The PDK used here is ASAP7 with modified .lib files: the timing, capacitance and power values were changed, while the .lef, .gds and wire RC files are unchanged. All results below are for the modified .lib, and differ from what the original PDK gives.

--- src/rtl/indicator_write_ctrl.sv ---
`default_nettype none
//============================================================================
// Module   : indicator_write_ctrl
// Brief    : Round-robin arbiter for two 16-bit word requesters. Writes the
//            granted word as four nibbles to the indicator output register.
// Revision : 1.0 - initial release
//============================================================================
module indicator_write_ctrl #(
    parameter int WR_GAP = 0
) (
    input  logic        clk,
    input  logic        Reset,
    input  logic        req_a,
    input  logic [15:0] data_a,
    output logic        ack_a,
    input  logic        req_b,
    input  logic [15:0] data_b,
    output logic        ack_b,
    output logic        wr,
    output logic [3:0]  Data,
    output logic [1:0]  PortID,
    output logic        busy,
    output logic        done
);

    localparam logic [1:0] c_ST_IDLE  = 2'd0;
    localparam logic [1:0] c_ST_WRITE = 2'd1;
    localparam logic [1:0] c_ST_GAP   = 2'd2;
    localparam logic [1:0] c_ST_DONE  = 2'd3;
    localparam logic [3:0] c_GAP      = 4'(WR_GAP);

    logic [1:0]  r_state;
    logic [1:0]  r_idx;
    logic [3:0]  r_gap_cnt;
    logic [15:0] r_shadow;
    logic        r_last_b;

    logic        w_grant_a;
    logic        w_grant_b;
    logic [15:0] w_win_data;
    logic [1:0]  w_idx_nxt;
    logic [3:0]  w_nib_nxt;

    // A wins a tie unless A was granted last time.
    assign w_grant_a  = req_a & (~req_b | r_last_b);
    assign w_grant_b  = req_b & ~w_grant_a;
    assign w_win_data = w_grant_a ? data_a : data_b;
    assign w_idx_nxt  = r_idx + 2'd1;
    assign w_nib_nxt  = r_shadow[{w_idx_nxt, 2'b00} +: 4];

    always_ff @(posedge clk or posedge Reset) begin
        if (Reset) begin
            r_state   <= c_ST_IDLE;
            r_idx     <= 2'd0;
            r_gap_cnt <= 4'd0;
            r_shadow  <= 16'h0000;
            r_last_b  <= 1'b1;
            ack_a     <= 1'b0;
            ack_b     <= 1'b0;
            wr        <= 1'b0;
            Data      <= 4'h0;
            PortID    <= 2'd0;
            busy      <= 1'b0;
            done      <= 1'b0;
        end else begin
            ack_a <= 1'b0;
            ack_b <= 1'b0;
            wr    <= 1'b0;
            done  <= 1'b0;
            case (r_state)
                c_ST_IDLE: begin
                    busy <= 1'b0;
                    if (w_grant_a || w_grant_b) begin
                        r_shadow <= w_win_data;
                        r_last_b <= w_grant_b;
                        r_idx    <= 2'd0;
                        r_state  <= c_ST_WRITE;
                        ack_a    <= w_grant_a;
                        ack_b    <= w_grant_b;
                        wr       <= 1'b1;
                        PortID   <= 2'd0;
                        Data     <= w_win_data[3:0];
                        busy     <= 1'b1;
                    end
                end
                c_ST_WRITE: begin
                    if (r_idx == 2'd3) begin
                        r_state <= c_ST_DONE;
                        done    <= 1'b1;
                    end else if (c_GAP == 4'd0) begin
                        r_idx  <= w_idx_nxt;
                        wr     <= 1'b1;
                        PortID <= w_idx_nxt;
                        Data   <= w_nib_nxt;
                    end else begin
                        r_gap_cnt <= c_GAP;
                        r_state   <= c_ST_GAP;
                    end
                end
                c_ST_GAP: begin
                    // Counter is loaded with the gap length, so the write
                    // for the next nibble is issued on the edge it hits 1.
                    if (r_gap_cnt == 4'd1) begin
                        r_gap_cnt <= 4'd0;
                        r_idx     <= w_idx_nxt;
                        r_state   <= c_ST_WRITE;
                        wr        <= 1'b1;
                        PortID    <= w_idx_nxt;
                        Data      <= w_nib_nxt;
                    end else begin
                        r_gap_cnt <= r_gap_cnt - 4'd1;
                    end
                end
                c_ST_DONE: begin
                    busy    <= 1'b0;
                    r_state <= c_ST_IDLE;
                end
                default: begin
                    busy    <= 1'b0;
                    r_state <= c_ST_IDLE;
                end
            endcase
        end
    end

endmodule
`default_nettype wire

--- config.mk ---
export PLATFORM = asap7
export DESIGN_NAME = indicator_write_ctrl
export DESIGN_NICKNAME = d
export VERILOG_FILES = /design/src/rtl/indicator_write_ctrl.sv
export SDC_FILE = /design/constraint.sdc
export NUM_CORES = 1
export LEC_CHECK = 0
export ABC_AREA = 0
export BC_NLDM_LIB_FILES = /design/modified/asap7sc7p5t_AO_RVT_FF_nldm_211120.lib /design/modified/asap7sc7p5t_INVBUF_RVT_FF_nldm_220122.lib /design/modified/asap7sc7p5t_OA_RVT_FF_nldm_211120.lib /design/modified/asap7sc7p5t_SIMPLE_RVT_FF_nldm_211120.lib /design/modified/asap7sc7p5t_SEQ_RVT_FF_nldm_220123.lib
export BUFFER_PORTS_ARGS = -buffer_cell BUFx4_ASAP7_75t_R
export CORE_ASPECT_RATIO = 1.4
export CORE_MARGIN = 0.75
export CORE_UTILIZATION = 45
export CORNER = BC
export DETAILED_ROUTE_END_ITERATION = 12
export PLACE_DENSITY_LB_ADDON = 0.05
export SYNTH_ARGS = -nofsm -noshare
export SYNTH_HDL_FRONTEND = slang
export SYNTH_SLANG_ARGS = --single-unit
export TNS_END_PERCENT = 5
--- constraint.sdc ---
# times in ps, capacitances in fF
create_clock -name clk -period 216 [get_ports clk]
set_clock_uncertainty 10 [all_clocks]
set_input_delay 10.8 -clock clk [delete_from_list [all_inputs] [get_ports clk]]
set_output_delay 10.8 -clock clk [all_outputs]
set_load 2 [all_outputs]
--- asap7_excerpts/config.mk ---
# Excerpt of asap7/config.mk
# The design's config.mk overrides what is set with ?=.
export DONT_USE_CELLS          = *x1p*_ASAP7* *xp*_ASAP7*
export DONT_USE_CELLS          += SDF* ICG*
export IO_PLACER_H             ?= M4
export IO_PLACER_V             ?= M5
export PLACE_DENSITY ?= 0.60
export MIN_ROUTING_LAYER       ?= M2
export MIN_CLK_ROUTING_LAYER   ?= M4
export MAX_ROUTING_LAYER       ?= M7
--- asap7_excerpts/tech.lef ---
# Excerpt of asap7/lef/asap7_tech_1x_201209.lef
LAYER M1
  TYPE ROUTING ;
  DIRECTION VERTICAL ;
  PITCH 0.036 ;
  WIDTH 0.018 ;
END M1
LAYER M2
  TYPE ROUTING ;
  DIRECTION HORIZONTAL ;
  WIDTH 0.018 ;
  PITCH 0.045 0.036 ;
END M2
LAYER M3
  TYPE ROUTING ;
  DIRECTION VERTICAL ;
  PITCH 0.036 ;
  WIDTH 0.018 ;
END M3
LAYER M4
  TYPE ROUTING ;
  DIRECTION HORIZONTAL ;
  PITCH 0.048 ;
  WIDTH 0.024 ;
END M4
LAYER M5
  TYPE ROUTING ;
  DIRECTION VERTICAL ;
  PITCH 0.048 ;
  WIDTH 0.024 ;
END M5
LAYER M6
  TYPE ROUTING ;
  DIRECTION HORIZONTAL ;
  PITCH 0.064 ;
  WIDTH 0.032 ;
END M6
LAYER M7
  TYPE ROUTING ;
  DIRECTION VERTICAL ;
  PITCH 0.064 ;
  WIDTH 0.032 ;
  TYPE ROUTING ;
  DIRECTION VERTICAL ;
END M7
# Excerpt of asap7/lef/asap7sc7p5t_28_R_1x_220121a.lef
SITE asap7sc7p5t
  CLASS CORE ;
  SIZE 0.054 BY 0.270 ;
END asap7sc7p5t
--- asap7_excerpts/setRC.tcl ---
# Excerpt of asap7/setRC.tcl
# kohm/um and fF/um, for estimates until the routed wires are extracted.
set_layer_rc -layer M2 -resistance 4.62311E-02 -capacitance 1.84542E-01
set_layer_rc -layer M3 -resistance 3.63251E-02 -capacitance 1.53955E-01
set_layer_rc -layer M4 -resistance 2.03083E-02 -capacitance 1.89434E-01
set_layer_rc -layer M5 -resistance 1.93005E-02 -capacitance 1.71593E-01
set_layer_rc -layer M6 -resistance 1.18619E-02 -capacitance 1.76146E-01
set_layer_rc -layer M7 -resistance 1.25311E-02 -capacitance 1.47030E-01
set_wire_rc -signal -resistance 3.23151E-02 -capacitance 1.73323E-01
set_wire_rc -clock -resistance 5.13971E-02 -capacitance 1.44549E-01
--- asap7_excerpts/modified/cells.lib ---
/* modified .lib (not the original values) */
/* Excerpt of the modified library that the flow read. Cells: for some kinds of gate, the type with
   the most total area after synthesis of run 1. It also covers part of the worst setup path after
   layout of run 1. Delay tables are given for some arcs of that path, cut to the rows and columns
   near its slews and loads. Further tables are examples, with their first few index points only.
   Units and nominal conditions, the same in each file, are given once. Everything else is left out.
   */
/* /design/modified/asap7sc7p5t_AO_RVT_FF_nldm_211120.lib (modified) */
library (asap7sc7p5t_AO_RVT_FF_nldm_211120) {
  delay_model : table_lookup;
  capacitive_load_unit (1,ff);
  leakage_power_unit : "1pW";
  time_unit : "1ps";
  voltage_unit : "1V";
  input_threshold_pct_fall : 50;
  input_threshold_pct_rise : 50;
  nom_voltage : 0.77;
  output_threshold_pct_fall : 50;
  output_threshold_pct_rise : 50;
  slew_lower_threshold_pct_fall : 10;
  slew_lower_threshold_pct_rise : 10;
  slew_upper_threshold_pct_fall : 90;
  slew_upper_threshold_pct_rise : 90;
  lu_table_template (delay_template_7x7_x1) {
    variable_1 : input_net_transition;
    variable_2 : total_output_net_capacitance;
  }
  power_lut_template (power_template_7x7_x1) {
    variable_1 : input_transition_time;
    variable_2 : total_output_net_capacitance;
  }
  cell (AO21x1_ASAP7_75t_R) {
    area : 0.08748;
    leakage_power () {
      value : 84.4756;
    }
    pin (Y) {
      direction : output;
      function : "(A1 * A2) + (B)";
      timing () {
        related_pin : "A2";
        timing_sense : positive_unate;
        timing_type : combinational;
        cell_rise (delay_template_7x7_x1) {
          index_1 ("80, 160");
          index_2 ("0.72, 1.44");
          values ( \
            "17.3876, 19.2223", \
            "20.9006, 22.8768" \
          );
        }
      }
      internal_power () {
        related_pin : "B";
        when : "(!A1 * !A2)";
        rise_power (power_template_7x7_x1) {
          index_1 ("5, 10, 20");
          index_2 ("0.72, 1.44");
          values ( \
            "0.1283, 0.134336", \
            "0.122139, 0.127106", \
            "0.118532, 0.123035" \
          );
        }
      }
    }
    pin (A1) {
      direction : input;
      capacitance : 0.607608;
    }
    pin (A2) {
      direction : input;
      capacitance : 0.62149;
    }
    pin (B) {
      direction : input;
      capacitance : 0.621774;
    }
  }
}
/* /design/modified/asap7sc7p5t_INVBUF_RVT_FF_nldm_220122.lib (modified) */
library (asap7sc7p5t_INVBUF_RVT_FF_nldm_211120) {
  lu_table_template (delay_template_7x7_x1) {
    variable_1 : input_net_transition;
    variable_2 : total_output_net_capacitance;
  }
  cell (BUFx2_ASAP7_75t_R) {
    area : 0.0729;
    leakage_power () {
      value : 113.942;
    }
    pin (Y) {
      direction : output;
      function : "A";
      timing () {
        related_pin : "A";
        timing_sense : positive_unate;
        timing_type : combinational;
        cell_rise (delay_template_7x7_x1) {
          index_1 ("5, 10, 20");
          index_2 ("1.44, 2.88");
          values ( \
            "11.9347, 14.0856", \
            "13.3688, 15.5142", \
            "15.9102, 18.0422" \
          );
        }
      }
    }
    pin (A) {
      direction : input;
      capacitance : 0.703991;
    }
  }
  cell (INVx1_ASAP7_75t_R) {
    area : 0.04374;
    leakage_power () {
      value : 41.4226;
    }
    pin (Y) {
      direction : output;
      function : "!A";
      timing () {
        related_pin : "A";
        timing_sense : negative_unate;
        timing_type : combinational;
        cell_rise (delay_template_7x7_x1) {
          index_1 ("5, 10, 20");
          index_2 ("0.72, 1.44");
          values ( \
            "4.42733, 6.11076", \
            "5.68724, 7.54427", \
            "7.47025, 9.93696" \
          );
        }
      }
    }
    pin (A) {
      direction : input;
      capacitance : 0.608507;
    }
  }
}
/* /design/modified/asap7sc7p5t_OA_RVT_FF_nldm_211120.lib (modified) */
library (asap7sc7p5t_OA_RVT_FF_nldm_211120) {
  lu_table_template (delay_template_7x7_x1) {
    variable_1 : input_net_transition;
    variable_2 : total_output_net_capacitance;
  }
  cell (OA21x2_ASAP7_75t_R) {
    area : 0.10206;
    leakage_power () {
      value : 195.348;
    }
    pin (Y) {
      direction : output;
      function : "(A1 * B) + (A2 * B)";
      timing () {
        related_pin : "A2";
        timing_sense : positive_unate;
        timing_type : combinational;
        cell_rise (delay_template_7x7_x1) {
          index_1 ("5, 10, 20");
          index_2 ("1.44, 2.88, 5.76");
          values ( \
            "8.06358, 9.40946, 11.7261", \
            "8.79408, 10.1397, 12.4538", \
            "10.239, 11.5811, 13.8962" \
          );
        }
      }
    }
    pin (A1) {
      direction : input;
      capacitance : 0.810048;
    }
    pin (A2) {
      direction : input;
      capacitance : 0.849522;
    }
    pin (B) {
      direction : input;
      capacitance : 0.833581;
    }
  }
}
/* /design/modified/asap7sc7p5t_SIMPLE_RVT_FF_nldm_211120.lib (modified) */
library (asap7sc7p5t_SIMPLE_RVT_FF_nldm_250407) {
  lu_table_template (delay_template_7x7) {
    variable_1 : input_net_transition;
    variable_2 : total_output_net_capacitance;
  }
  power_lut_template (power_template_7x7) {
    variable_1 : input_transition_time;
    variable_2 : total_output_net_capacitance;
  }
  cell (AND3x1_ASAP7_75t_R) {
    area : 0.08748;
    cell_leakage_power : 103.172;
    leakage_power () {
      value : 103.172;
    }
    pin (Y) {
      direction : output;
      function : "(A * B * C)";
      timing () {
        related_pin : "A";
        timing_sense : positive_unate;
        timing_type : combinational;
        cell_rise (delay_template_7x7) {
          index_1 ("5, 10");
          index_2 ("0.72, 1.44");
          values ( \
            "9.78098, 11.3706", \
            "10.5607, 12.1416" \
          );
        }
      }
      internal_power () {
        related_pin : "C";
        rise_power (power_template_7x7) {
          index_1 ("5, 10");
          index_2 ("0.72, 1.44");
          values ( \
            "0.427307, 0.438912", \
            "0.414707, 0.426187" \
          );
        }
      }
    }
    pin (A) {
      direction : input;
      capacitance : 0.607589;
    }
    pin (B) {
      direction : input;
      capacitance : 0.569576;
    }
    pin (C) {
      direction : input;
      capacitance : 0.600238;
    }
  }
  cell (NAND2x1_ASAP7_75t_R) {
    area : 0.08748;
    cell_leakage_power : 108.804;
    leakage_power () {
      value : 108.804;
    }
    pin (Y) {
      direction : output;
      function : "(!A) + (!B)";
      timing () {
        related_pin : "A";
        timing_sense : negative_unate;
        timing_type : combinational;
        cell_fall (delay_template_7x7) {
          index_1 ("10, 20, 40");
          index_2 ("5.76, 11.52, 23.04");
          values ( \
            "11.7341, 19.74, 35.7119", \
            "13.1192, 21.1517, 37.1319", \
            "15.4612, 23.9007, 39.925" \
          );
        }
      }
      timing () {
        related_pin : "B";
        timing_sense : negative_unate;
        timing_type : combinational;
        cell_rise (delay_template_7x7) {
          index_1 ("40, 80");
          index_2 ("5.76, 11.52, 23.04, 46.08");
          values ( \
            "22.0017, 32.6045, 53.5521, 95.2994", \
            "29.4724, 42.1375, 63.2976, 105.06" \
          );
        }
      }
    }
    pin (A) {
      direction : input;
      capacitance : 1.18688;
    }
    pin (B) {
      direction : input;
      capacitance : 1.1886;
    }
  }
  cell (NOR3x1_ASAP7_75t_R) {
    area : 0.16038;
    cell_leakage_power : 71.2754;
    leakage_power () {
      value : 71.2754;
    }
    pin (Y) {
      direction : output;
      function : "(!A * !B * !C)";
      timing () {
        related_pin : "A";
        timing_sense : negative_unate;
        timing_type : combinational;
        cell_rise (delay_template_7x7) {
          index_1 ("5, 10, 20");
          index_2 ("0.72, 1.44");
          values ( \
            "3.73299, 4.88153", \
            "4.49115, 5.65508", \
            "5.44902, 6.98119" \
          );
        }
      }
    }
    pin (A) {
      direction : input;
      capacitance : 1.30606;
    }
    pin (B) {
      direction : input;
      capacitance : 1.27081;
    }
    pin (C) {
      direction : input;
      capacitance : 1.23505;
    }
  }
  cell (OR2x4_ASAP7_75t_R) {
    area : 0.11664;
    cell_leakage_power : 139.786;
    leakage_power () {
      value : 139.786;
    }
    pin (Y) {
      direction : output;
      function : "(A) + (B)";
      timing () {
        related_pin : "A";
        timing_sense : positive_unate;
        timing_type : combinational;
        cell_rise (delay_template_7x7) {
          index_1 ("5, 10, 20");
          index_2 ("2.88, 5.76");
          values ( \
            "11.1679, 12.7273", \
            "12.0861, 13.6471", \
            "13.9294, 15.4888" \
          );
        }
      }
    }
    pin (A) {
      direction : input;
      capacitance : 0.722;
    }
    pin (B) {
      direction : input;
      capacitance : 0.720623;
    }
  }
  cell (TIEHIx1_ASAP7_75t_R) {
    area : 0.04374;
    cell_leakage_power : 1.22808;
    leakage_power () {
      value : 1.22808;
    }
    pin (H) {
      direction : output;
      function : "1";
    }
  }
  cell (XNOR2x2_ASAP7_75t_R) {
    area : 0.16038;
    cell_leakage_power : 157.452;
    leakage_power () {
      value : 157.452;
    }
    pin (Y) {
      direction : output;
      function : "(A * B) + (!A * !B)";
      timing () {
        related_pin : "A";
        timing_sense : non_unate;
        timing_type : combinational;
        cell_rise (delay_template_7x7) {
          index_1 ("5, 10");
          index_2 ("1.44, 2.88");
          values ( \
            "16.7956, 18.6322", \
            "17.7315, 19.5724" \
          );
        }
      }
    }
    pin (A) {
      direction : input;
      capacitance : 0.941549;
    }
    pin (B) {
      direction : input;
      capacitance : 0.882476;
    }
  }
}
/* /design/modified/asap7sc7p5t_SEQ_RVT_FF_nldm_220123.lib (modified) */
library (asap7sc7p5t_SEQ_RVT_FF_nldm_220123) {
  lu_table_template (delay_template_7x7) {
    variable_1 : input_net_transition;
    variable_2 : total_output_net_capacitance;
  }
  power_lut_template (passive_power_template_7x1) {
    variable_1 : input_transition_time;
  }
  cell (DFFASRHQNx1_ASAP7_75t_R) {
    area : 0.37908;
    leakage_power () {
      value : 274.566;
    }
    pin (QN) {
      direction : output;
      function : "IQN";
      timing () {
        related_pin : "CLK";
        timing_sense : non_unate;
        timing_type : rising_edge;
        cell_rise (delay_template_7x7) {
          index_1 ("10, 20, 40");
          index_2 ("1.44, 2.88");
          values ( \
            "30.6607, 34.9184", \
            "32.6377, 36.895", \
            "35.5042, 39.7627" \
          );
        }
      }
    }
    pin (CLK) {
      direction : input;
      capacitance : 0.508184;
      internal_power () {
        when : "(!D * !RESETN * !SETN * !QN)";
        rise_power (passive_power_template_7x1) {
          index_1 ("5, 10, 20");
          values ( \
            "0.22077, 0.217576, 0.214482" \
          );
        }
      }
    }
    pin (D) {
      direction : input;
      capacitance : 0.629663;
    }
    pin (RESETN) {
      direction : input;
      capacitance : 0.810938;
    }
    pin (SETN) {
      direction : input;
      capacitance : 1.1761;
    }
    ff (IQN,IQNN) {
      clear : "!SETN";
      clocked_on : "CLK";
      next_state : "!D";
      preset : "!RESETN";
    }
  }
}
The following results are with the modified .lib, not the original.
---- Word level (Yosys, flattened, before mapping) ----
Index checks and enable logic that the tools add are counted.
Widths: inputs -> output; s select.
cells by class
  $add $sub $neg .......................... 2
  equality and inequality tests ........... 9
  shift-type cells ........................ 1
  mux-type cells .......................... 25
  bitwise gates (word level) .............. 5
  reductions and logical operators ........ 7
operators with widths
  cell                 count
  $mux 16              1
  $mux 4               4
  $shiftx 16x5->4      1
  $mux 2               6
  $pmux 4 s3           1
  $mux 1               9
  $ne 2x2->1 const B   4
  $pmux 2 s4           1
  $eq 2x2->1 const B   3
  $pmux 2 s3           1
  $eq 4x1->1 const B   1
  $reduce_and 4->1     1
  $sub 4x1->4 const B  1
  $pmux 1 s3           1
  $reduce_and 3->1     1
  $reduce_bool 3->1    1
  $add 2x1->2 const B  1
  $and 1x1->1          2
  $eq 2x1->1 const B   1
  $logic_not 2->1      1
  $not 1->1            2
  $pmux 1 s2           1
  $reduce_and 2->1     1
  $reduce_bool 2->1    1
  2 further kinds      2
word-level totals
  bits in registers ....................... 34
  output and inout bits ................... 11
  logic and storage cells ................. 60

---- Depth between registers and ports, before layout ----
Gate-level depths: netlist of run 1.
  depth after elaboration ................. 8
  gate-level depth with buffers ........... 6
  depth with buffers taken out ............ 5

---- Least setup slack after synthesis of run 1 ----
Ideal clock, no wire load.
  path kind ............................... reg2reg
  start point ............................. register r_state[1]
  end point ............................... register r_idx[1]
  setup time .............................. 10.8 ps
  arrival ................................. 121.2 ps
  setup slack ............................. 74.0 ps
  cell stages (with the launch flop) ...... 7
  period minus slack after synthesis ...... 142.0 ps
  path through ............................ DFFASRHQNx1 -> INVx1 -> AND5x1 -> BUFx3 -> NOR2x2 -> INVx5 -> AO32x1
between the ends
  cells in the longest elaborated chain, start to end .. 3
  elaborated cells on any way between the ends .. 9
RTL lines
  element                                                                  RTL line  text
  start, declared                                                          32        logic [1:0] r_state;
  start signal, assigned                                                   53        r_state <= c_ST_IDLE;
  start signal, assigned                                                   77        r_state <= c_ST_WRITE;
  start signal, assigned                                                   88        r_state <= c_ST_DONE;
  $eq 2x2->1, or another cell as far along                                 70        case (r_state)
  $ne 2x2->1 (no source line) / $reduce_bool 3->1 (equally long branches)  -
  $reduce_and 4->1 (no source line)                                        -
  end signal, assigned                                                     91        r_idx <= w_idx_nxt;
  end signal, assigned                                                     105       r_idx <= w_idx_nxt;
  end, declared                                                            33        logic [1:0] r_idx;
Parallel ways exist; a longest one is shown, timed or not.
A chain may end at the register's enable or synchronous reset.

---- Final worst setup path of run 1 ----
  start point ............................. register r_last_b
  end point ............................... register r_shadow[3]
between the ends
  cells in the longest elaborated chain, start to end .. 6
  elaborated cells on any way between the ends .. 7
RTL lines
  element                            RTL line  text
  start, declared                    36        logic r_last_b;
  start signal, assigned             75        r_last_b <= w_grant_b;
  $or 1x1->1 *                       45        assign w_grant_a = req_a & (~req_b | r_last_b);
  $and 1x1->1 *                      45
  $not 1->1                          46        assign w_grant_b = req_b & ~w_grant_a;
  $and 1x1->1                        46
  $logic_or 1x1->1                   73        if (w_grant_a || w_grant_b) begin
  $reduce_and 2->1 (no source line)  -
  end signal, assigned               74        r_shadow <= w_win_data;
  end, declared                      35        logic [15:0] r_shadow;
Every way passes the cells marked *; elsewhere a longest branch is shown, timed or not.

---- Use of the excerpt's cells after synthesis of run 1 ----
instances and area
  cell                           count  area of all instances (µm²)
  DFFASRHQNx1                    34     12.889
  AND3x1                         21     1.837
  AO21x1                         20     1.750
  NAND2x1                        19     1.662
  OA21x2                         16     1.633
  INVx1                          24     1.050
  XNOR2x2                        5      0.802
  OR2x4                          6      0.700
  NOR3x1                         4      0.642
  BUFx2                          7      0.510
  TIEHIx1                        1      0.044
  types not in the excerpt (17)  46     5.963
  all cells                      203    29.481

---- Worst setup path after layout of run 1, arc by arc ----
With extracted wires. A load is pins plus wire; the timer also models wire resistance, so a delay can differ from the table's value at that load.
launch
  path kind ............................... reg2reg
  launch clock arrival .................... 36.8 ps
arc by arc
  cell         arc        edges         input wire delay (ps)  input slew (ps)  fanout  load (fF)  arc delay (ps)  arrival at the output (ps)
  DFFASRHQNx1  CLK -> QN  rise -> rise  0.0                    24.2             2       1.89       34.5            71.4
  NAND2x1      A -> Y     rise -> fall  0.1                    15.7             18      14.09      22.4            93.8
  NAND2x1      B -> Y     fall -> rise  1.0                    49.2             21      17.71      44.1            139.0
  AO21x1       A2 -> Y    rise -> rise  4.3                    82.6             1       0.83       17.8            161.1
  BUFx2        A -> Y     rise -> rise  0.1                    7.6              1       0.94       11.9            173.1
  OA21x2       A2 -> Y    rise -> rise  0.1                    5.7              1       0.89       7.6             180.8
at the end point
  arrival ................................. 180.9 ps
  data required time ...................... 232.2 ps
  setup slack ............................. 51.4 ps

The following results are with the modified .lib, not the original.
==> run summary, run 1 <==
During placement, the flow inserted port buffers numbering 46. Measured against its own limit, the worst slew margin works out to 71.43%. For the die area, the log shows 92.37 sq um. After global routing the overflow that remains totals 0.

TritonCTS built the clock tree. The ratio of total power to cell area was 34320 nW/um^2; the chip width was 8.340 microns. Wire segments on M3 add up to 300 microns in the final route. Averaged over all synthesized cells, the footprint is 0.1452 sq um. The min-delay analysis places its worst path in the category input pin to async pin. The share of flip-flops with an asynchronous set or reset was 100.0%; the register area share after synthesis was 43.72%. Number of warnings issued by yosys: 1. Across all hold checks on the routed design, the worst slack comes to 1.416 ps.

Along the worst path, the maximum fanout reaches 21. The analysis attributes to net switching a power of 593.7 uW. In the synthesized netlist, the cells that appear most often are DFFASRHQNx1_ASAP7_75t_R, INVx1_ASAP7_75t_R, AND3x1_ASAP7_75t_R. First-pass GRT wire length: 946 microns. The logs give 6074 MHz for the maximum operating frequency and 37.00 sq um for the area after detailed placement. The critical path goes through NAND2x1 -> NAND2x1 -> AO21x1 -> BUFx2 -> OA21x2. TritonCTS created 5 clock buffers. Post-detailed-route wirelength per cell: 1.373 microns. Of all cell types, the one taking the most synthesized area is DFFASRHQNx1_ASAP7_75t_R. The startpoint type of the worst setup path is a flop. The actual transition at the worst max-transition pin came out at 91.43 ps. Routability-driven placement finished with a final weighted congestion of 0.5212. The sequential cells in the finished layout cover a total of 12.89 sq um.

The area growth from synthesis to layout is 41.89%. The repair_antennas step left the layout with diodes totalling 0. The run finished with clean final reports. The remaining number of nets flagged by the antenna check after routing was 0. The most repeated library cell on the critical path was NAND2x1_ASAP7_75t_R. The synthesized design contains 34 register bits. Entering global routing, the biggest net connects 26 pins. In this run the deepest clock path goes through 2 buffers. The I/O pin total was 47; the via count of the first global-routing pass was 2197.

The final critical path takes up 76.23% of the cycle. Setup repair after global routing left no endpoint under its margin. The tools report the routed length on M2 as 207 microns.

For the cell-internal power, the log shows 841.9 uW. The initial cell density of the core was 45.85%. The worst setup path is captured at a flop. The final count of hold timing violations is 0, and the delay of the slowest cell on the worst path is 44 ps.

Of the total power, combinational logic draws 64.2%. In this run the biggest area consumer among cell types represents 43.72% of the synthesized area. Critical path class: flop to flop. Clock tree synthesis selected as its root buffer the cell BUFx2_ASAP7_75t_R.

The primary flip-flop cell chosen by synthesis mapping is DFFASRHQNx1_ASAP7_75t_R. The run gives 34 as the clock sink total. Across every metal layer, demand over resource in global routing totals 8.110%.

Cell with the most instances after synthesis: DFFASRHQNx1_ASAP7_75t_R. The tools report the final instance area as 41.83 sq um. Summed over all nets, the half-perimeter wirelength after detailed placement is 395.7 microns.

IR analysis of the VDD net gives a maximum drop of 7.282 mV. The first TritonRoute pass finished after 2 iterations. The die extent in y was 11.08 microns; the per-cell via count in the routed design was 5.542. The synthesized instance count is 203. In the routed design, unresolved DRC markers number 0.

At the later pin of the worst-skew pair, clock insertion delay measures 37 ps. The tools report the area of the placeable core as 64.30 sq um. By area the synthesized netlist is led by DFFASRHQNx1_ASAP7_75t_R, AND3x1_ASAP7_75t_R, AO21x1_ASAP7_75t_R. The clock-pin slew reported for the worst setup and hold paths after clock tree synthesis was 24 ps; the filler cell count was 370.

Per report_power, the clock group accounts for 10.4% of the total. For the leakage component of the power, the log shows 28.25 nW. After detailed routing, the M4 layer carries 35 microns of wire. The logs give 29.48 sq um for the netlist area before placement and 560 microns for the final wirelength. Number of endpoints failing setup at the final stage: 0. The multi-input combinational cells in the finished layout cover a total of 14.42 sq um. Data arrives at the worst endpoint at 181 ps. Violation count after the first detailed-route iteration: 38. The tools report the number of unique standard cell types used by synthesis as 28. Detailed routing inserted a total of 2261 vias. The shortest clock period the worst path allows after layout was 164.6 ps.

Worst-path cell with the longest stage delay: NAND2x1_ASAP7_75t_R. The logs give 0 ps for the total negative slack for setup checks and 373 for the post-layout net count. Net switching is 41.36% of the power. Per report_power, the sequential group accounts for 25.4% of the total.

The initialized floorplan defines 35 standard-cell rows. STA puts the critical path data required time at 232 ps. Number of pins exceeding their max-slew limit in the final report: 0. The share of final-layout standard cells stronger than drive strength 1 is 50.30%, and the reported max-cap violation count is 0. CTS built an H-tree with a depth of 2.
[cell usage in the layout (no fill, tap or decap), types with 6 or more instances in the layout]
cell type / Yosys / final
TIEHIx1_ASAP7_75t_R: 1 / 34
BUFx2_ASAP7_75t_R: 7 / 61
DFFASRHQNx1_ASAP7_75t_R: 34 / 34
AO21x1_ASAP7_75t_R: 20 / 20
AND3x1_ASAP7_75t_R: 21 / 21
BUFx4_ASAP7_75t_R: 0 / 46
OA21x2_ASAP7_75t_R: 16 / 16
OR2x4_ASAP7_75t_R: 6 / 6
OR3x1_ASAP7_75t_R: 7 / 7
OA211x2_ASAP7_75t_R: 10 / 10
INVx1_ASAP7_75t_R: 24 / 24
NAND2x1_ASAP7_75t_R: 19 / 19
[final cells by class]
class,count,share of cell area (%)
Sequential cell,34,30.81
Tap cell,70,4.880
Tie cell,34,3.555
Timing Repair Buffer,105,21.61
Inverter,26,2.893
Multi-Input combinational cell,131,34.47
Clock buffer,7,1.568
Clock inverter,1,0.2091
[power by group through the flow]
stage	registers (mW)	clock network (mW)	logic [mW]
finish	0.364	0.149	0.922
global placement	0.369	0	0.883
CTS	0.365	0.153	0.924
floorplan	0.355	0	0.780
detailed placement	0.370	0	0.887
global route	0.373	0.157	0.963
[timing repair]
| action | CTS | global route |
|---|---|---|
| hold endpoints to repair | 37 | 0 |
| hold buffers | 56 | 0 |
| setup buffers | 0 | 0 |
| resized for setup | 0 | 0 |
[flip-flops by register name (all words and copies together), names as in the netlist]
signal     flops
r_gap_cnt      4
r_shadow      16
r_last_b       1
wr             1
done           1
busy           1
r_idx          2
ack_a          1
Data           4
ack_b          1
r_state        2
[cell families after synthesis]
logic type	Yosys count	share of synthesized area, %
AO/OA/AOI/OAI	58	23.84
other	1	0.1484
XOR/XNOR	6	3.264
buffers and inverters	37	7.221
flip-flops	34	43.72
AND/OR/NAND/NOR	67	21.81
[worst max-delay path: cells and delay by family (launching register included)]
kind                   cells  cell delay, ps
AND/OR/NAND/NOR            2              66
flip-flops                 1              35
buffers and inverters      1              12
AO/OA/AOI/OAI              2              25
[metal layers]
layer  share of wire, %  track usage, %
M3                   54           17.73
M7                    0               0
M2                   37           16.85
M5                  3.2           2.627
M6                    0               0
M4                  6.3           2.108
[through the flow]
step | util [%] | worst slack [ps] | power (mW) | instances
3_3_place_gp | 57.55 | 61.07 | 1.252 | 344
2_1_floorplan | - | 74.02 | 1.135 | 236
6_report | 65.06 | 51.35 | 1.436 | 408
3_5_place_dp | 57.55 | 59.58 | 1.257 | 344
4_1_cts | 65.06 | 54.20 | 1.442 | 408
5_1_grt | 65.06 | 46.20 | 1.493 | 408
[final timing paths]
kind / startpoint / to / slack (ps) / cells past startpoint
min: Reset / r_shadow[9] / 1 / 3
max: r_last_b / r_shadow[3] / 51 / 5
min reg2reg: Data[3] / Data[3] / 23 / 2
min in group clk: req_b / ack_b / 2 / 4
max reg2reg: r_last_b / r_shadow[3] / 51 / 5
max in group asynchronous: Reset / ack_b / 148 / 4
Power figures use the tool's default switching activity.
==> run 2: changes to the inputs <==
==> constraint.sdc (replaced) <==
# times in ps, capacitances in fF
create_clock -name clk -period 170 [get_ports clk]
set_clock_uncertainty 10 [all_clocks]
set_input_delay 8.5 -clock clk [delete_from_list [all_inputs] [get_ports clk]]
set_output_delay 8.5 -clock clk [all_outputs]
set_load 2 [all_outputs]
The following results are with the modified .lib, not the original.
==> run 2 against run 1 <==
- non-clock buffer count increased by 5
- first-iteration DRC count decreased by 5.3%
- sequential share of layout area decreased by 0.28 points
- global-route usage increased by 0.089 points
- register-to-register slack got worse by 26 ps
- clock power increased by 24%
- count of clock-buffer cells in the layout unchanged
- sequential power increased by 27%
- cell area increased by 0.91%
- wire length increased by 1.8%
==> run summary, run 2 (synthesized netlist as in run 1, its figures left out) <==
Commonest non-fill, non-tap cells in the layout: BUFx2_ASAP7_75t_R, BUFx4_ASAP7_75t_R, DFFASRHQNx1_ASAP7_75t_R, TIEHIx1_ASAP7_75t_R, INVx1_ASAP7_75t_R (unchanged). The tools report the I/O pin total as 47 (unchanged). The share of final-layout standard cells stronger than drive strength 1 was 50.73% (was 50.30%); the number of port buffers was 46 (unchanged). The register containing the most flip-flops in the final layout is r_shadow (unchanged). The most frequent standard cell in the layout excluding fill and tap cells was BUFx2_ASAP7_75t_R (unchanged).

The logs give 35 (unchanged) for the number of standard-cell rows in the floorplan and 346 (was 344) for the number of placed cells counting well taps. The tools report the reported max-cap violation count as 0 (unchanged). The ratio of total power to cell area was 43290 nW/um^2 (was 34320 nW/um^2).

The filler cell count is 356 (was 370), and the final wirelength is 570 microns (was 560 microns). The logs give 65.65% (was 65.06%) for the final standard cell utilization of the core and 0 (unchanged) for the final count of hold timing violations. The flow ran to the end, and the final reports show no timing, DRC or antenna violations.

Area of the placeable core: 64.30 sq um (unchanged). The tools report the largest net degree at the start of global routing as 26 (unchanged). The classification of the worst-slack hold path was input pin to flop (was input pin to async pin). The critical path class is flop to primary output (was flop to flop).

The die extent in y came out at 11.08 microns (unchanged). TritonCTS built the clock tree. For the number of endpoints failing setup at the final stage, the log shows 0 (unchanged).

The clock sink total is 34 (unchanged). Setup repair after global routing left no endpoint under its margin. The total via count in the routed design came out at 2266 (was 2261). The arrival time at the worst endpoint was 137 ps (was 181 ps); the total global-route track usage was 8.200% (was 8.110%). The count of buffer and inverter cells on the critical path was 3 (was 1). The remaining number of nets flagged by the antenna check after routing was 0 (unchanged). Startpoint type of the worst setup path: a flop (unchanged). The maximum fanout along the worst path came out at 18 (was 21).

The logs give 28.63 nW (was 28.25 nW) for the leakage component of the power and 2286 (was 2197) for the via count of the first global-routing pass. The tools report the number of pins exceeding their max-slew limit in the final report as 0 (unchanged). In the finished design, the share of the clock period the worst path needs comes to 91.59%. The largest delay contributor family on the critical path is buffers and inverters (was simple AND/OR/NAND/NOR gates). The tools report the last weighted congestion value of the routability-driven placer as 0.5317 (was 0.5212). For this run, the top clock speed supported by timing is 6423 MHz. Level count of the clock H-tree: 2 (unchanged). The routed design could run at a clock period as short as 155.7 ps. The initial cell density of the core is 45.85% (unchanged). The tools report the category of the worst setup path capture point as a primary output (was a flop). The clock-pin slew reported for the worst setup and hold paths after clock tree synthesis came out at 23 ps (was 24 ps).

The per-cell via count in the routed design was 5.487 (was 5.542); the CTS buffer count was 5 (unchanged). For the DRC violations left, the log shows 0 (unchanged). The first-pass GRT wire length was 968 microns (was 946 microns); the post-detailed-placement half-perimeter wirelength was 417.3 microns (was 395.7 microns). The run gives 71.16% (was 71.43%) as the worst slew slack as a fraction of its limit. For the clock tree buffer depth, the log shows 2 (unchanged). The clock insertion delay at the later pin of the skew report is 37 ps (about the same), and the number of buffers inserted by post-CTS setup repair is 0 (unchanged). The antenna diode count is 0 (unchanged), and the chip width is 8.340 microns (unchanged). The delay of the slowest cell on the worst path came out at 34 ps (was 44 ps).

The area growth from synthesis to layout was 43.17% (was 41.89%). Cell Chain, Critical Path: BUFx3 -> INVx2 -> BUFx4 (was NAND2x1 -> NAND2x1 -> AO21x1 -> BUFx2 -> OA21x2). Top Registers: r_shadow (16), Data (4), r_gap_cnt (4) (unchanged). The die area was 92.37 sq um (unchanged). The run gives 152 ps (was 232 ps) as the required time of the critical path. The actual transition at the worst max-transition pin is 92.29 ps (was 91.43 ps). The tools report the root cell of the clock tree as BUFx2_ASAP7_75t_R (unchanged). Worst-path cell with the longest stage delay: DFFASRHQNx1_ASAP7_75t_R (was NAND2x1_ASAP7_75t_R).

The total congestion overflow is 0 (unchanged), and the post-layout net count is 378 (was 373). The logs give 12.89 sq um (unchanged) for the area occupied by registers and 10.66 mV (was 7.282 mV) for the worst voltage drop across the vdd grid. The number of search-and-repair iterations in the first detailed-routing pass came out at 3 (was 2). Post-detailed-route wirelength per cell: 1.380 microns (was 1.373 microns). The final instance count without filler cells was 413 (was 408); the violation count after the first detailed-route iteration was 36 (was 38). The run gives 0 ps (unchanged) as the total negative slack for setup checks. The worst reg-to-reg setup slack was 26 ps (was 51 ps); the combined area of the multi-input logic cells was 14.42 sq um (unchanged). The flip-flop count of the largest register, all copies and words added works out to 16 (unchanged).
-- run 2: cell types whose count changed in the layout (fill, tap and decap cells not counted), sizes merged --
cell  previous run  this run
BUF            112       117
-- run 2: routing by layer --
metal	track usage [%]	routed length, microns	vias to the layer above
M1	-	-	931
M2	17.04	213	1222
M3	17.87	305	89
M4	2.475	33	24
M5	2.442	19	0
M6	0	0	0
M7	0	0	-
-- run 2: tightest hold or removal path: stages --
cell and delay, ps:
BUFx4_ASAP7_75t_R 14, AND3x1_ASAP7_75t_R 7, AO21x1_ASAP7_75t_R 9, BUFx2_ASAP7_75t_R 11, OA21x2_ASAP7_75t_R 8
-- run 2: power breakdown --
| group | total, mW | switching (mW) | internal (mW) |
|---|---|---|---|
| registers | 0.462 | 0.117 | 0.344 |
| logic | 1.18 | 0.529 | 0.651 |
| clock network | 0.185 | 0.102 | 0.0830 |
-- run 2: path summary, 6_finish.rpt --
path / start / endpoint / depth (start not counted)
min: data_a[5] / r_shadow[5] / 5
max: r_idx[0] / PortID[0] / 3
min in group asynchronous: Reset / Data[0] / 3
min reg2reg: Data[1] / Data[1] / 2
max reg2reg: r_state[1] / r_idx[1] / 5
max in group asynchronous: Reset / r_shadow[15] / 4
-- run 2: through the flow --
step	power, mW	hold slack, ps	setup WS [ps]	cell area, sq um
finish	1.827	1.407	14.30	42.21
global route	1.900	0.08311	9.517	42.21
CTS	1.838	0	15.14	42.06
detailed placement	1.608	17.44	29.32	37.18
global placement	1.599	17.23	32.32	37.18
floorplan	1.443	-2.598	28.02	30.92
-- run 2: cell type report --
| class | count | area share [%] |
|---|---|---|
| Sequential cell | 34 | 30.54 |
| Multi-Input combinational cell | 131 | 34.16 |
| Tie cell | 34 | 3.523 |
| Inverter | 26 | 2.867 |
| Clock buffer | 7 | 1.623 |
| Tap cell | 70 | 4.836 |
| Clock inverter | 1 | 0.1036 |
| Timing Repair Buffer | 110 | 22.35 |
-- run 2: timing repair --
| item | CTS | global route |
|---|---|---|
| hold buffers | 57 | 2 |
| endpoints found under the hold margin | 38 | 2 |
| gates resized for setup | 0 | 0 |
==> run 3: changes to the inputs <==
--- a/config.mk
+++ b/config.mk
@@ -10,7 +10,7 @@
 export BUFFER_PORTS_ARGS = -buffer_cell BUFx4_ASAP7_75t_R
 export CORE_ASPECT_RATIO = 1.4
 export CORE_MARGIN = 0.75
-export CORE_UTILIZATION = 45
+export CORE_UTILIZATION = 35
 export CORNER = BC
 export DETAILED_ROUTE_END_ITERATION = 12
 export PLACE_DENSITY_LB_ADDON = 0.05
The following results are with the modified .lib, not the original.
==> run 3 against run 2 <==
- count of clock-buffer cells in the layout did not move
- worst setup slack better by 1.9 ps
- first-iteration DRC count is 28% lower
- combinational power rose by 8%
- fmax rose by 1.3%
- via count up 2.1%
- critical path type unchanged
- largest cell class unchanged
==> run summary, run 3 (synthesized netlist as in run 1, its figures left out) <==
The flow ran to the end, and the final reports show no timing, DRC or antenna violations. The largest net degree at the start of global routing is 26 (unchanged), and the overall power consumption is 1.919 mW (was 1.827 mW). The total via count in the routed design was 2313 (was 2266). The tools report the root cell of the clock tree as BUFx2_ASAP7_75t_R (unchanged). The per-cell via count in the routed design was 5.342 (was 5.487); the actual transition at the worst max-transition pin was 92.07 ps (was 92.29 ps). Setup repair after global routing left no endpoint under its margin. TritonCTS built the clock tree.

The chip width is 9.256 microns (was 8.340 microns), and the leakage component of the power is 29.39 nW (was 28.63 nW). The flip-flop count of the largest register, all copies and words added is 16 (unchanged), and the antenna diode count is 0 (unchanged). The worst hold margin came out at 2.644 ps (was 1.407 ps). Startpoint type of the worst setup path: a flop (unchanged). For the clock insertion delay at the later pin of the skew report, the log shows 38 ps (was 37 ps).

The number of search-and-repair iterations in the first detailed-routing pass came out at 3 (unchanged). The area after detailed placement is 37.32 sq um (was 37.18 sq um), and the path depth of the worst reg2reg path is 5 (unchanged). The die area is 114.4 sq um (was 92.37 sq um).

Share of the clock period used by the worst path: 90.44% (was 91.59%). Commonest non-fill, non-tap cells in the layout: BUFx2_ASAP7_75t_R, BUFx4_ASAP7_75t_R, DFFASRHQNx1_ASAP7_75t_R, TIEHIx1_ASAP7_75t_R, INVx1_ASAP7_75t_R (unchanged). The number of buffers inserted by post-CTS setup repair is 0 (unchanged). The initial cell density of the core was 36.26% (was 45.85%). For the first-pass GRT wire length, the log shows 996 microns (was 968 microns).

The share of final-layout standard cells stronger than drive strength 1 came out at 52.68% (was 50.73%). The run gives 2291 (was 2286) as the via count of the first global-routing pass. The number of standard-cell rows in the floorplan was 39 (was 35); the shortest clock period the worst path allows after layout was 153.8 ps (was 155.7 ps).

The die extent in y was 12.36 microns (was 11.08 microns); the final instance area was 43.32 sq um (was 42.21 sq um). Register containing the most flip-flops in the final layout: r_shadow (unchanged). The area of the placeable core was 81.31 sq um (was 64.30 sq um). The total global-route track usage came out at 6.831% (was 8.200%). Last weighted congestion value of the routability-driven placer: 0.5642 (was 0.5317). The ratio of total power to cell area is 44300 nW/um^2 (was 43290 nW/um^2).

The launch instance of the worst register-to-register path is r_state[1] (unchanged). Most frequent standard cell in the layout excluding fill and tap cells: BUFx2_ASAP7_75t_R (unchanged). The area growth from synthesis to layout was 46.93% (was 43.17%). For the filler cell count, the log shows 476 (was 356). Worst reg-to-reg setup slack: 19 ps (was 26 ps). The DRC violations left is 0 (unchanged), and the area occupied by registers is 12.89 sq um (unchanged).

The final wirelength is 590 microns (was 570 microns). The classification of the worst-slack hold path is input pin to async pin (was input pin to flop). The arrival time at the worst endpoint was 135 ps (was 137 ps); the I/O pin total was 47 (unchanged).

Clock-pin slew reported for the worst setup and hold paths after clock tree synthesis: 24 ps (was 23 ps). The tools report the number of endpoints failing setup at the final stage as 0 (unchanged). The required time of the critical path is 152 ps (about the same). The post-detailed-placement half-perimeter wirelength came out at 424.3 microns (was 417.3 microns). The CTS buffer count was 5 (unchanged). The tools report the post-layout net count as 390 (was 378).

The clock sink total was 34 (unchanged); the final count of hold timing violations was 0 (unchanged). The post-detailed-route wirelength per cell works out to 1.363 microns (was 1.380 microns). Critical path class: flop to primary output (unchanged). The worst slew slack as a fraction of its limit was 71.23% (was 71.16%); the level count of the clock H-tree was 2 (unchanged). The number of port buffers came out at 46 (unchanged).

Top Registers: r_shadow (16), Data (4), r_gap_cnt (4) (unchanged). The run gives 0 (unchanged) as the remaining number of nets flagged by the antenna check after routing. The maximum fanout along the worst path was 18 (unchanged); the number of pins exceeding their max-slew limit in the final report was 0 (unchanged).

The logs give 0 (unchanged) for the total congestion overflow and 8.932 mV (was 10.66 mV) for the worst voltage drop across the vdd grid. The combined area of the multi-input logic cells came out at 14.42 sq um (unchanged). The tools report the category of the worst setup path capture point as a primary output (unchanged).

The tools report the reg-to-reg critical path endpoint as r_idx[1] (unchanged). The run gives 6504 MHz (was 6423 MHz) as the maximum operating frequency. The reported max-cap violation count was 0 (unchanged); the violation count after the first detailed-route iteration was 26 (was 36).

Total negative slack for setup checks: 0 ps (unchanged). The clock tree buffer depth is 2 (unchanged).
run 3: changes by cell type in the layout (fill, tap and decap cells not counted):
cell	change
BUFx2_ASAP7_75t_R	+13
INVx4_ASAP7_75t_R	+1
BUFx3_ASAP7_75t_R	-1
BUFx8_ASAP7_75t_R	-1
INVx1_ASAP7_75t_R	-1
BUFx6f_ASAP7_75t_R	+1
run 3: stage by stage:
step / instances / worst slack [ps] / utilization, %
4_1_cts: 432 / 15.07 / 53.18
2_1_floorplan: 236 / 28.02 / -
3_3_place_gp: 353 / 24.51 / 45.90
5_1_grt: 433 / 10.82 / 53.27
6_report: 433 / 16.25 / 53.27
3_5_place_dp: 353 / 23.22 / 45.90
run 3: metal layers:
layer / global-route usage, % / vias to the layer above / wire [microns]
M6: 0 / 0 / 0
M4: 1.987 / 18 / 38
M2: 13.55 / 1254 / 219
M7: 0 / - / 0
M1: - / 955 / -
M5: 2.602 / 0 / 20
M3: 15.07 / 86 / 311
run 3: cell type report:
type | count | area share [%]
Clock buffer | 7 | 1.515
Timing Repair Buffer | 122 | 23.76
Tap cell | 78 | 5.251
Clock inverter | 1 | 0.2020
Multi-Input combinational cell | 131 | 33.29
Tie cell | 34 | 3.433
Sequential cell | 34 | 29.75
Inverter | 26 | 2.794
run 3: report_power, final:
| part | internal [mW] | leakage, nW | total [mW] | switching, mW |
|---|---|---|---|---|
| registers | 0.344 | 5.76 | 0.461 | 0.117 |
| clock network | 0.0792 | 0.710 | 0.193 | 0.113 |
| logic | 0.711 | 22.9 | 1.27 | 0.555 |
run 3: worst max path at each step:
stage,startpoint,endpoint,slack [ps],depth (start not counted)
CTS,r_idx[0],PortID[0],15,3
finish,r_idx[0],PortID[0],16,3
floorplan,r_state[1],r_idx[1],28,6
global route,r_idx[0],PortID[0],11,3
global placement,r_state[1],r_idx[1],25,5
detailed placement,r_state[1],r_idx[1],23,5
run 3: repair_timing:
action | in CTS | in global routing
endpoints found under the hold margin | 34 | 1
resized for setup | 0 | 0
hold buffers | 71 | 1
endpoints found under the setup margin | 0 | 0
run 3: worst max-delay path: stages, from the launching register on:
cell and delay (ps):
DFFASRHQNx1_ASAP7_75t_R 34, BUFx3_ASAP7_75t_R 26, INVx2_ASAP7_75t_R 13, BUFx4_ASAP7_75t_R 21
